### src/rtl/ha_array_accumulator_if.sv
// rtl/ha_array_accumulator_if.sv - row-set input and product output handshake bundle
interface ha_array_accumulator_if;
   logic        in_valid;
   logic        in_ready;
   logic [6:0]  ha_array_0_b;
   logic [6:0]  ha_array_1_b;
   logic [6:0]  ha_array_2_b;
   logic [6:0]  ha_array_3_b;
   logic [8:0]  ha_array_0_t;
   logic [8:0]  ha_array_1_t;
   logic [8:0]  ha_array_2_t;
   logic [8:0]  ha_array_3_t;
   logic        out_valid;
   logic        out_ready;
   logic [15:0] product;
   logic        overflow;

   modport master (
      output in_valid,
      output ha_array_0_b, ha_array_1_b, ha_array_2_b, ha_array_3_b,
      output ha_array_0_t, ha_array_1_t, ha_array_2_t, ha_array_3_t,
      output out_ready,
      input  in_ready,
      input  out_valid,
      input  product,
      input  overflow
   );

   modport slave (
      input  in_valid,
      input  ha_array_0_b, ha_array_1_b, ha_array_2_b, ha_array_3_b,
      input  ha_array_0_t, ha_array_1_t, ha_array_2_t, ha_array_3_t,
      input  out_ready,
      output in_ready,
      output out_valid,
      output product,
      output overflow
   );
endinterface

### src/rtl/ha_array_accumulator.sv
// rtl/ha_array_accumulator.sv - sums weighted half-adder-array rows into a 16-bit product
module ha_array_accumulator #(
   parameter int ROWS_PER_CYCLE = 1
) (
   input logic                   clk,
   input logic                   rst,
   ha_array_accumulator_if.slave bus
);
   localparam int         NGROUPS  = 4 / ROWS_PER_CYCLE;
   localparam logic [1:0] LAST_GRP = 2'(NGROUPS - 1);

   localparam logic [1:0] IDLE = 2'd0;
   localparam logic [1:0] ACC  = 2'd1;
   localparam logic [1:0] DONE = 2'd2;

   logic [1:0]  state;
   logic [1:0]  grp_cnt;
   logic [8:0]  t_q [4];
   logic [6:0]  b_q [4];
   logic [16:0] acc;
   logic [16:0] grp_sum;
   logic [9:0]  row_val;
   int          row_idx;

   // Rows of the current group, each R_k = T_k + 4*B_k placed at weight 4^k.
   always_comb begin
      grp_sum = '0;
      row_val = '0;
      row_idx = 0;
      for (int j = 0; j < ROWS_PER_CYCLE; j++) begin
         row_idx = int'(grp_cnt) * ROWS_PER_CYCLE + j;
         row_val = {1'b0, t_q[row_idx[1:0]]} + {1'b0, b_q[row_idx[1:0]], 2'b00};
         grp_sum = grp_sum + ({7'b0, row_val} << (2 * row_idx));
      end
   end

   always_ff @(posedge clk) begin
      if (rst) begin
         state   <= IDLE;
         grp_cnt <= '0;
         acc     <= '0;
         for (int i = 0; i < 4; i++) begin
            t_q[i] <= '0;
            b_q[i] <= '0;
         end
      end else begin
         case (state)
            IDLE: begin
               if (bus.in_valid) begin
                  t_q[0]  <= bus.ha_array_0_t;
                  t_q[1]  <= bus.ha_array_1_t;
                  t_q[2]  <= bus.ha_array_2_t;
                  t_q[3]  <= bus.ha_array_3_t;
                  b_q[0]  <= bus.ha_array_0_b;
                  b_q[1]  <= bus.ha_array_1_b;
                  b_q[2]  <= bus.ha_array_2_b;
                  b_q[3]  <= bus.ha_array_3_b;
                  acc     <= '0;
                  grp_cnt <= '0;
                  state   <= ACC;
               end
            end
            ACC: begin
               acc     <= acc + grp_sum;
               grp_cnt <= grp_cnt + 2'd1;
               if (grp_cnt == LAST_GRP) begin
                  state <= DONE;
               end
            end
            DONE: begin
               if (bus.out_ready) begin
                  state <= IDLE;
               end
            end
            default: state <= IDLE;
         endcase
      end
   end

   // Gated by rst so the reset cycle itself never advertises readiness.
   assign bus.in_ready  = (state == IDLE) && !rst;
   assign bus.out_valid = (state == DONE);
   assign bus.product   = acc[15:0];
   assign bus.overflow  = acc[16];
endmodule

### src/flat_wrapper.sv
// flat-port wrapper written by rule: the top's interface ports become plain ports
module ha_array_accumulator_flat 
#(
   parameter int ROWS_PER_CYCLE = 1
)
  (clk, rst, bus_in_valid, bus_ha_array_0_b, bus_ha_array_1_b, bus_ha_array_2_b, bus_ha_array_3_b, bus_ha_array_0_t, bus_ha_array_1_t, bus_ha_array_2_t, bus_ha_array_3_t, bus_out_ready, bus_in_ready, bus_out_valid, bus_product, bus_overflow);
  ha_array_accumulator_if bus_i ();
  input logic clk;
  input logic rst;
  input wire logic [$bits(bus_i.in_valid)-1:0] bus_in_valid;
  input wire logic [$bits(bus_i.ha_array_0_b)-1:0] bus_ha_array_0_b;
  input wire logic [$bits(bus_i.ha_array_1_b)-1:0] bus_ha_array_1_b;
  input wire logic [$bits(bus_i.ha_array_2_b)-1:0] bus_ha_array_2_b;
  input wire logic [$bits(bus_i.ha_array_3_b)-1:0] bus_ha_array_3_b;
  input wire logic [$bits(bus_i.ha_array_0_t)-1:0] bus_ha_array_0_t;
  input wire logic [$bits(bus_i.ha_array_1_t)-1:0] bus_ha_array_1_t;
  input wire logic [$bits(bus_i.ha_array_2_t)-1:0] bus_ha_array_2_t;
  input wire logic [$bits(bus_i.ha_array_3_t)-1:0] bus_ha_array_3_t;
  input wire logic [$bits(bus_i.out_ready)-1:0] bus_out_ready;
  output wire logic [$bits(bus_i.in_ready)-1:0] bus_in_ready;
  output wire logic [$bits(bus_i.out_valid)-1:0] bus_out_valid;
  output wire logic [$bits(bus_i.product)-1:0] bus_product;
  output wire logic [$bits(bus_i.overflow)-1:0] bus_overflow;
  assign bus_i.in_valid = bus_in_valid;
  assign bus_i.ha_array_0_b = bus_ha_array_0_b;
  assign bus_i.ha_array_1_b = bus_ha_array_1_b;
  assign bus_i.ha_array_2_b = bus_ha_array_2_b;
  assign bus_i.ha_array_3_b = bus_ha_array_3_b;
  assign bus_i.ha_array_0_t = bus_ha_array_0_t;
  assign bus_i.ha_array_1_t = bus_ha_array_1_t;
  assign bus_i.ha_array_2_t = bus_ha_array_2_t;
  assign bus_i.ha_array_3_t = bus_ha_array_3_t;
  assign bus_i.out_ready = bus_out_ready;
  assign bus_in_ready = bus_i.in_ready;
  assign bus_out_valid = bus_i.out_valid;
  assign bus_product = bus_i.product;
  assign bus_overflow = bus_i.overflow;
  ha_array_accumulator #(.ROWS_PER_CYCLE(ROWS_PER_CYCLE)) u_core (.clk(clk), .rst(rst), .bus(bus_i));
endmodule
### config.mk
export PLATFORM = ihp-sg13g2
export DESIGN_NAME = ha_array_accumulator_flat
export DESIGN_NICKNAME = d
export VERILOG_FILES = /design/src/rtl/ha_array_accumulator_if.sv /design/src/rtl/ha_array_accumulator.sv /design/src/flat_wrapper.sv
export SDC_FILE = /design/constraint.sdc
export NUM_CORES = 1
export LEC_CHECK = 0
export BUFFER_PORTS_ARGS = -buffer_cell sg13g2_buf_1
export CORE_MARGIN = 24
export CORE_UTILIZATION = 52
export DETAILED_ROUTE_END_ITERATION = 8
export PLACE_DENSITY = 0.78
export SYNTH_ARGS = -nofsm -noshare
export SYNTH_HDL_FRONTEND = slang
export SYNTH_SLANG_ARGS = --single-unit
### constraint.sdc
create_clock -name clk -period 2.71 [get_ports clk]
set_clock_uncertainty 0.15 [all_clocks]
set_input_delay 0.542 -clock clk [delete_from_list [all_inputs] [get_ports clk]]
set_output_delay 0.542 -clock clk [all_outputs]
set_load 0.02 [all_outputs]
==> qor.yml, run 1 <==
fin_util: 0.7170
grt_pass1_vias: 5200
antenna_found_initial: 0
multi_input_area_um2: 4296
rsz0062_at_grt: "yes"
regArea_um2: 4264
drtPass1Iterations: 5
p_sw_w: 0.0006219
violations: "max-fanout violations, negative setup slack"
drtIter0Drc: 436
setup_viol: 8
track_usage: 0.08748
yosys_warnings: 1
dieHeight_um: 181.7
start_util: 0.5422
synth-seq-area-share: 0.4585
cts_hold_buf: 0
die-area_um2: 33020
synthesis.area_um2: 9299
slew_viol_final: 0
cts.sinks: 87
cts_tree: "built"
nFillCells: 770
ios: 87
rows: 34
synthDistinctLibCells: 35
core_um2: 17150
drc_errors: 0
htree_levels: 4
path_class: "reg -> reg"
switching_share: 0.1991
wl_per_cell_um: 23.21
fmax_mhz: 299.0
worstMarginPinSlew_ns: 0.4706
max_cap_violations: 0
internal_power_w: 0.002501
setup_tns_ns: -3.485
crit_required_ns: 2.77
wirelength_um: 21820
grt_overflow: 0
drv_fanout: 1
place_area_um2: 11350
hold_class: "reg -> reg"
cts_buffers: 17
critPathLaunchType: "register"
place.gp.congestion: 0.5485
pwr-share-clk: 0.266
cpPeakStageDelay_ns: 0.25
slowest_stage: "mux4_1"
fp.dieW_um: 181.7
drive_gt1_frac: 0.08085
arrival_ns: 3.41
p_seq_frac: 0.592
syn-instance-count: 585
ys_ff_latch: 87
power_w: 0.003123
crit_chain: "buf_16 -> mux4_1 -> nand2_2 -> a221oi_1 -> buf_1 -> buf_2 -> or3_2 -> and2_1 -> mux2_1 -> a221oi_1 -> buf_2 -> nand2_1 -> nor2_1 -> o21ai_1 -> a221oi_1 -> buf_2 -> nor3_2 -> buf_2 -> o21ai_1 -> o21ai_1 -> xor2_1 -> or4_1 -> o21ai_1"
ys.flop_type: "dfrbpq_1"
insertion_delay_ns: 0.34
peakVddDrop_mv: 4.193
syn_to_final_growth_pct: 32.23
ant_nets: 0
n_antenna_cell: 0
hold_violations: 0
path_max_fanout: 8
cts_buffer_depth: 2
crit_buf_inv: 6
power_frac_comb: 0.141
dp_hpwl_um: 16810
status: "finished, violations left"
slew_headroom: 0.8123
vias: 5390
fin_area_um2: 12300
grt_max_degree: 17
fin_crit_sh: 1.234
endpoint_kind: "register"
portBuffers: 86
powerDensity_nw_per_um2: 254.0
vias_per_cell: 5.734
timing.final.ws_setup_ns: -0.6342
well_tap_count: 0
postSynthAreaPerCell_um2: 15.90
leakage_nw: 377.5
clkTransAtPathRegs_ns: 0.04
nets: 995
critical-path-top-delay-family: "compound AO/OA/AOI/OAI gates"
min_period_ns: 3.344
grt_pass1_wl_um: 33700
root_buffer: "buf_4"
## cell usage in the layout (no fill, tap or decap), types with 2 or more instances in the layout
cell type,n
buf_8,22
buf_1,256
mux4_1,16
nand3b_1,4
nor3_2,4
nor2_2,10
a21oi_1,18
o21ai_1,43
or3_2,2
mux2_1,3
xnor2_1,21
nand2b_1,5
nand2_2,5
nand4_1,4
nor2_1,55
a221oi_1,7
xor2_1,6
inv_1,89
inv_2,2
buf_4,2
and3_1,3
nand2_1,34
dfrbpq_1,86
and2_1,5
nor3_1,9
tiehi,87
nor4_2,3
a21o_1,4
nor2b_1,7
buf_2,17
a22oi_1,79
or4_1,3
a21oi_2,5
or2_1,6
nand3_1,12
or3_1,2
## per-layer routing
metal | global-route usage | wire length (um)
Metal2 | 0.2398 | 11870
Metal3 | 0.1203 | 8348
Metal4 | 0.004032 | 1596
Metal5 | 0 | 4
## cell type report
class,instances,area share
tie,87,0.05135
clock buffer,23,0.03541
multi-input combinational,377,0.3494
sequential,87,0.3468
clock inverter,9,0.003984
inverter,82,0.03659
timing repair buffer,275,0.1765
## through the flow
stage | hold WS, ns | instances | worst slack [ns]
final | 0.1689 | 940 | -0.6342
after detailed placement | 0.1587 | 878 | -0.5239
after floorplan | 0.1417 | 671 | -0.2393
after global routing | 0.1811 | 940 | -0.8536
after CTS | 0.1695 | 925 | -0.3813
after global placement | 0.1544 | 878 | -0.3060
## registers in the layout, summed over array words and instances, names as in the netlist, named ones only
| signal | count |
|---|---|
| u_core.b_q | 28 |
| u_core.grp_cnt | 2 |
| u_core.t_q | 36 |
| u_core.state | 2 |
| u_core.acc | 17 |
## worst min-delay path: cells and delay by family (launching register included)
kind,cells,cell delay (ns)
AO/OA/AOI/OAI,1,0.07
buffers and inverters,1,0.03
flip-flops,1,0.18
## path summary, 6_finish.rpt
| path | startpoint | endpoint | slack, ns | cells past startpoint |
|---|---|---|---|---|
| worst max-delay path | register | u_core.acc[13] | -0.63 | 23 |
| worst min-delay path | u_core.b_q[0][6] | u_core.b_q[0][6] | 0.17 | 2 |
| worst max register to register | register | u_core.acc[13] | -0.63 | 23 |
| worst min register to register | u_core.b_q[0][6] | u_core.b_q[0][6] | 0.17 | 2 |
## Yosys cell counts (all sizes together), types with 8 or more instances
| cell type | count | share of area |
|---|---|---|
| nand3 | 12 | 0.012 |
| nor2 | 65 | 0.051 |
| nor3 | 13 | 0.013 |
| inv | 82 | 0.048 |
| buf | 38 | 0.044 |
| a22oi | 79 | 0.092 |
| a21oi | 23 | 0.022 |
| xnor2 | 21 | 0.033 |
| dfrbpq | 87 | 0.46 |
| nand2 | 39 | 0.032 |
| nor2b | 8 | 0.0078 |
| mux4 | 16 | 0.066 |
| o21ai | 43 | 0.042 |
## kinds of logic after synthesis
group                     after synthesis  share of synthesized area
other                                   1                  0.0007807
AOI/OAI and AO/OA                     156                     0.1730
DFF                                    87                     0.4585
xor gates and xnor gates               27                    0.04216
buffers and inverters                 120                    0.09193
muxes                                  20                    0.07358
and+or+nand+nor                       174                     0.1601
## power groups by stage
stage          clock network (W)  logic [W]  registers [W]
4_1_cts                 0.000847   0.000419        0.00185
2_1_floorplan                  0   0.000263        0.00186
3_3_place_gp                   0   0.000384        0.00187
6_report                0.000832   0.000441        0.00185
5_1_grt                 0.000899   0.000485        0.00185
3_5_place_dp                   0   0.000401        0.00187
## what timing repair did
action | 4_1_cts | 5_1_grt
setup buffers | 16 | 18
resized for setup | 16 | 23
setup endpoints to repair | 8 | 9
pin swaps | 22 | 25
(Power assumes the default switching activity.)
==> run 2, diff against run 1 <==
Settings changed: SETUP_SLACK_MARGIN from default to 0.02.
==> run 2 against run 1 <==
  * Maximum frequency up 1.3%
  * Largest power group unchanged
  * First-iteration DRC count down 16%
  * Critical path depth down 1
  * Combinational power about the same
  * Largest cell class unchanged
  * The flow still finishes with violations (max-fanout violations, negative setup slack)
==> qor.yml, run 2 (synthesis results as in run 1) <==
core_um2: 17150
leakage_nw: 379.0
hold_violations: 0
start_util: 0.5422
cpPeakStageDelay_ns: 0.25
vias: 5473
layout_common_cells: "buf_1, inv_1, tiehi"
wl_metal2_um: 12030
min_period_ns: 3.302
p_sw_w: 0.0006245
fin_hold_ws_ns: 0.1687
worstReg2RegEnd: "u_core.acc[15]"
setup_viol: 8
fp.dieW_um: 181.7
power_frac_comb: 0.142
syn_to_final_growth_pct: 32.06
drive_gt1_frac: 0.08422
place.gp.congestion: 0.5485
drtPass1Iterations: 5
ios: 87
nFillCells: 765
grt_pass1_wl_um: 33700
arrival_ns: 3.37
vias_per_cell: 5.835
cts_hold_buf: 0
cts_tree: "built"
insertion_delay_ns: 0.34
drc_errors: 0
powerDensity_nw_per_um2: 254.5
root_buffer: "buf_4"
timing.final.ws_setup_ns: -0.5919
internal_power_w: 0.002500
status: "finished, violations left"
hold_depth: 2
cts_buffer_depth: 2
grt_max_degree: 17
endpoint_kind: "register"
violations: "max-fanout violations, negative setup slack"
clkTransAtPathRegs_ns: 0.04
nets: 993
place_area_um2: 11350
fmax_mhz: 302.9
grt_overflow: 0
layout_commonest_cell: "buf_1"
path_max_fanout: 8
max_cap_violations: 0
fin_area_um2: 12280
regMostFlops: "u_core.t_q"
rrSetupSlack_ns: -0.59
dr.max_layer_used: "Metal5"
dp_hpwl_um: 16810
portBuffers: 86
setup_tns_ns: -3.205
path_class: "reg -> reg"
p_seq_frac: 0.592
htree_levels: 4
rsz0062_at_grt: "yes"
largest_reg_flops: 36
switching_share: 0.1999
slowest_stage: "mux4_1"
crit_required_ns: 2.77
track_usage: 0.08748
worstRegToRegCells: 22
antenna_found_initial: 0
pwr-share-clk: 0.266
whs_endpoint: "u_core.b_q[0][6]"
ant_nets: 0
cts.sinks: 87
grt_pass1_vias: 5200
n_antenna_cell: 0
rows: 34
wirelength_um: 22120
peakVddDrop_mv: 3.556
slew_viol_final: 0
top_regs: "u_core.t_q x36, u_core.b_q x28, u_core.acc x17"
die-area_um2: 33020
wl_per_cell_um: 23.59
well_tap_count: 0
crit_chain: "buf_16 -> mux4_1 -> nand2_2 -> a221oi_1 -> buf_2 -> buf_1 -> buf_1 -> nor3_2 -> a21oi_1 -> nor3_2 -> a221oi_1 -> buf_2 -> nand2_1 -> nor2_1 -> o21ai_1 -> a221oi_1 -> or3_2 -> a22oi_1 -> o21ai_1 -> a21oi_2 -> o21ai_1 -> nand3b_1"
drv_fanout: 1
worstMarginPinSlew_ns: 0.4783
hold_class: "reg -> reg"
wl_metal4_um: 1758
fin_util: 0.7160
fin_crit_sh: 1.218
metal3_length_um: 8337
slew_headroom: 0.8092
critPathLaunchType: "register"
dieHeight_um: 181.7
cts_buffers: 17
hold_path.startpoint: "u_core.b_q[0][6]"
drtIter0Drc: 366
==> run 2: cell types whose count changed in the layout (fill, tap and decap cells not counted), sizes merged <==
cell and change:
buf -2
==> run 2: area by class of cell <==
type / count / area (um^2) / area share
Multi-Input combinational cell: 377 / 4316 / 0.3515
Sequential cell: 87 / 4264 / 0.3472
Timing Repair Buffer: 273 / 2134 / 0.1738
Tie cell: 87 / 631.4 / 0.05142
Inverter: 82 / 450.0 / 0.03664
Clock buffer: 23 / 435.5 / 0.03546
Clock inverter: 9 / 48.99 / 0.003989
==> run 2: how the worst max path moves through the flow <==
stage	end	slack (ns)	depth (start not counted)
final	u_core.acc[15]	-0.59	22
after global routing	u_core.acc[15]	-0.81	22
after CTS	u_core.acc[16]	-0.38	22
after detailed placement	u_core.acc[15]	-0.52	17
after global placement	u_core.acc[15]	-0.31	20
after floorplan	u_core.acc[15]	-0.24	18
==> run 2: per-layer routing <==
| metal | vias to the layer above | track usage |
|---|---|---|
| Metal4 | 2 | 0.004032 |
| Metal1 | 2717 | - |
| Metal2 | 2420 | 0.2398 |
| Metal3 | 334 | 0.1203 |
| Metal5 | - | 0 |
==> run 2: metrics by stage <==
| stage | worst slack, ns | instances | total power (W) |
|---|---|---|---|
| finish | -0.5919 | 938 | 0.003125 |
| floorplan | -0.2393 | 671 | 0.002125 |
| global route | -0.8092 | 938 | 0.003238 |
| CTS | -0.3813 | 925 | 0.003117 |
| detailed placement | -0.5239 | 878 | 0.002272 |
| global placement | -0.3060 | 878 | 0.002251 |
==> run 2: power by group through the flow <==
stage / combinational, W / clock (W) / sequential, W
6_report: 0.000442 / 0.000831 / 0.00185
5_1_grt: 0.000484 / 0.000899 / 0.00186
4_1_cts: 0.000419 / 0.000847 / 0.00185
3_5_place_dp: 0.000401 / 0 / 0.00187
3_3_place_gp: 0.000384 / 0 / 0.00187
2_1_floorplan: 0.000263 / 0 / 0.00186
==> run 2: repair_timing <==
item | 4_1_cts | 5_1_grt
endpoints found under the hold margin | 0 | 0
pin swaps | 22 | 34
gates resized for setup | 16 | 28
setup buffers | 16 | 20
endpoints found under the setup margin | 8 | 9
==> run 2: critical path: cells and delay by family (launching register included) <==
family	cells	cell delay [ns]
AOI/OAI and AO/OA	9	1.35
DFF	1	0.20
muxes	1	0.25
buffers and inverters	5	0.55
and+or+nand+nor	7	0.68
==> run 3, diff against run 2 <==
==> constraint.sdc (replaced) <==
create_clock -name clk -period 2.71 [get_ports clk]
set_clock_uncertainty 0.15 [all_clocks]
set_input_delay 0.271 -clock clk [delete_from_list [all_inputs] [get_ports clk]]
set_output_delay 0.271 -clock clk [all_outputs]
set_load 0.02 [all_outputs]
==> run 3 against run 2 <==
  * The flow still finishes with violations (max-fanout violations, negative setup slack)
  * Maximum frequency decreased by 1.4%
  * Sequential power hardly changed
  * Non-clock buffer count grew 64
  * Critical path depth grew 1
  * Die area stayed put
  * Worst hold slack worse by 0.051 ns
  * Combinational power increased by 17%
  * Register-to-register slack lost 0.05 ns
  * Via count up 14%
  * Cell count grew 6.2%
==> qor.yml, run 3 (synthesis results as in run 1) <==
fmax_mhz: 298.5
crit_required_ns: 2.78
powerDensity_nw_per_um2: 243.0
hold_class: "in -> reg"
well_tap_count: 0
ant_nets: 0
n_antenna_cell: 0
cpPeakStageDelay_ns: 0.26
crit_chain: "buf_1 -> buf_8 -> mux4_1 -> nor2_1 -> o21ai_1 -> buf_8 -> nor2b_1 -> nor4_1 -> nand3_1 -> buf_1 -> nor2_2 -> nor2_2 -> o21ai_1 -> nand4_1 -> buf_1 -> nor2_2 -> a21o_1 -> a22oi_1 -> o21ai_1 -> buf_1 -> and3_1 -> nor4_2 -> nand3b_1"
dp_hpwl_um: 16850
dieHeight_um: 181.7
htree_levels: 4
vias_per_cell: 6.257
grt_overflow: 0
arrival_ns: 3.42
wl_metal4_um: 3756
violations: "max-fanout violations, negative setup slack"
regArea_um2: 4264
track_usage: 0.1123
place.gp.congestion: 0.5477
metal3_length_um: 9847
status: "finished, violations left"
layout_common_cells: "buf_1, inv_1, tiehi"
drtPass1Iterations: 5
grt_max_degree: 17
top_regs: "u_core.t_q x36, u_core.b_q x28, u_core.acc x17"
hold_violations: 0
drive_gt1_frac: 0.06627
wl_metal2_um: 14540
path_max_fanout: 8
worstMarginPinSlew_ns: 0.5040
cts_buffers: 17
cts_buffer_depth: 2
syn_to_final_growth_pct: 41.76
wl_per_cell_um: 28.29
nets: 1057
leakage_nw: 354.0
fp.dieW_um: 181.7
wirelength_um: 28180
cts.sinks: 87
path_class: "reg -> reg"
max_cap_violations: 0
drv_fanout: 1
rsz0062_at_grt: "yes"
core_um2: 17150
slew_headroom: 0.7990
rows: 34
nFillCells: 662
slowest_stage: "mux4_1"
layout_commonest_cell: "buf_1"
slew_viol_final: 0
min_period_ns: 3.350
grt_pass1_wl_um: 42180
setup_viol: 8
largest_reg_flops: 36
critPathLaunchType: "register"
endpoint_kind: "register"
drtIter0Drc: 602
timing.final.ws_setup_ns: -0.6400
grt_pass1_vias: 5919
fin_crit_sh: 1.236
die-area_um2: 33020
drc_errors: 0
vias: 6232
root_buffer: "buf_4"
path_common_cell: "buf_1"
start_util: 0.5422
dp_slack_ns: -0.4678
multi_input_area_um2: 4266
peakVddDrop_mv: 9.800
ios: 87
portBuffers: 86
insertion_delay_ns: 0.35
fin_hold_ws_ns: 0.1176
cts_tree: "built"
clkTransAtPathRegs_ns: 0.04
antenna_found_initial: 0
regMostFlops: "u_core.t_q"
run 3: cell types whose count changed in the layout (fill, tap and decap cells not counted), moves of 3 or more:
cell / previous run / this run
buf_1: 255 / 252
nor2_2: 11 / 8
nor2_1: 54 / 57
dlygate4sd3_1: 0 / 65
run 3: per-layer routing:
metal   GRT usage  up-vias  share of wire
Metal5          0        -         0.0013
Metal4    0.02352        8           0.13
Metal3     0.1369      491           0.35
Metal2     0.3120     2886           0.52
Metal1          -     2847              -
run 3: stage by stage:
step | cells | total power [W] | util | area (um^2) | TNS, ns
detailed placement | 879 | 0.002270 | 0.6624 | 11360 | -2.459
global placement | 879 | 0.002249 | 0.6624 | 11360 | -1.602
CTS | 986 | 0.003131 | 0.7611 | 13050 | -2.284
global route | 996 | 0.003303 | 0.7686 | 13180 | -5.413
floorplan | 671 | 0.002125 | - | 9925 | -0.8769
finish | 996 | 0.003203 | 0.7686 | 13180 | -3.601
run 3: power by group:
group	switching (W)	internal, W	total (W)
clock	0.000373	0.000456	0.000830
sequential	0.0000367	0.00182	0.00186
combinational	0.000273	0.000244	0.000517
total	0.000683	0.00252	0.00320
run 3: worst max-delay path, delay by kind of cell, from the launching register on:
kind / cells / cell delay, ns
compound gates: 5 / 0.73
mux: 1 / 0.26
flops: 1 / 0.24
simple gates: 11 / 1.18
buf+inv: 6 / 0.67
run 3: cell type report:
cell class | count | area share
clock buffer | 17 | 0.02973
timing repair buffer | 337 | 0.2374
tie | 87 | 0.04790
sequential | 87 | 0.3235
inverter | 82 | 0.03414
clock inverter | 9 | 0.003716
multi-input combinational | 377 | 0.3236
run 3: final timing paths:
check,slack [ns],startpoint,end,cells after the start
max,-0.64,register,u_core.acc[15],23
min,0.12,rst,u_core.acc[15],3
max reg2reg,-0.64,register,u_core.acc[15],23
min reg2reg,0.17,u_core.acc[16],u_core.acc[16],2
run 3: what timing repair did:
action / CTS / global route
endpoints found under the hold margin: 64 / 1
pin swaps: 20 / 23
setup buffers: 17 / 18
cloned: 0 / 0
gates resized for setup: 16 / 10
hold buffers: 64 / 1
setup endpoints to repair: 8 / 10
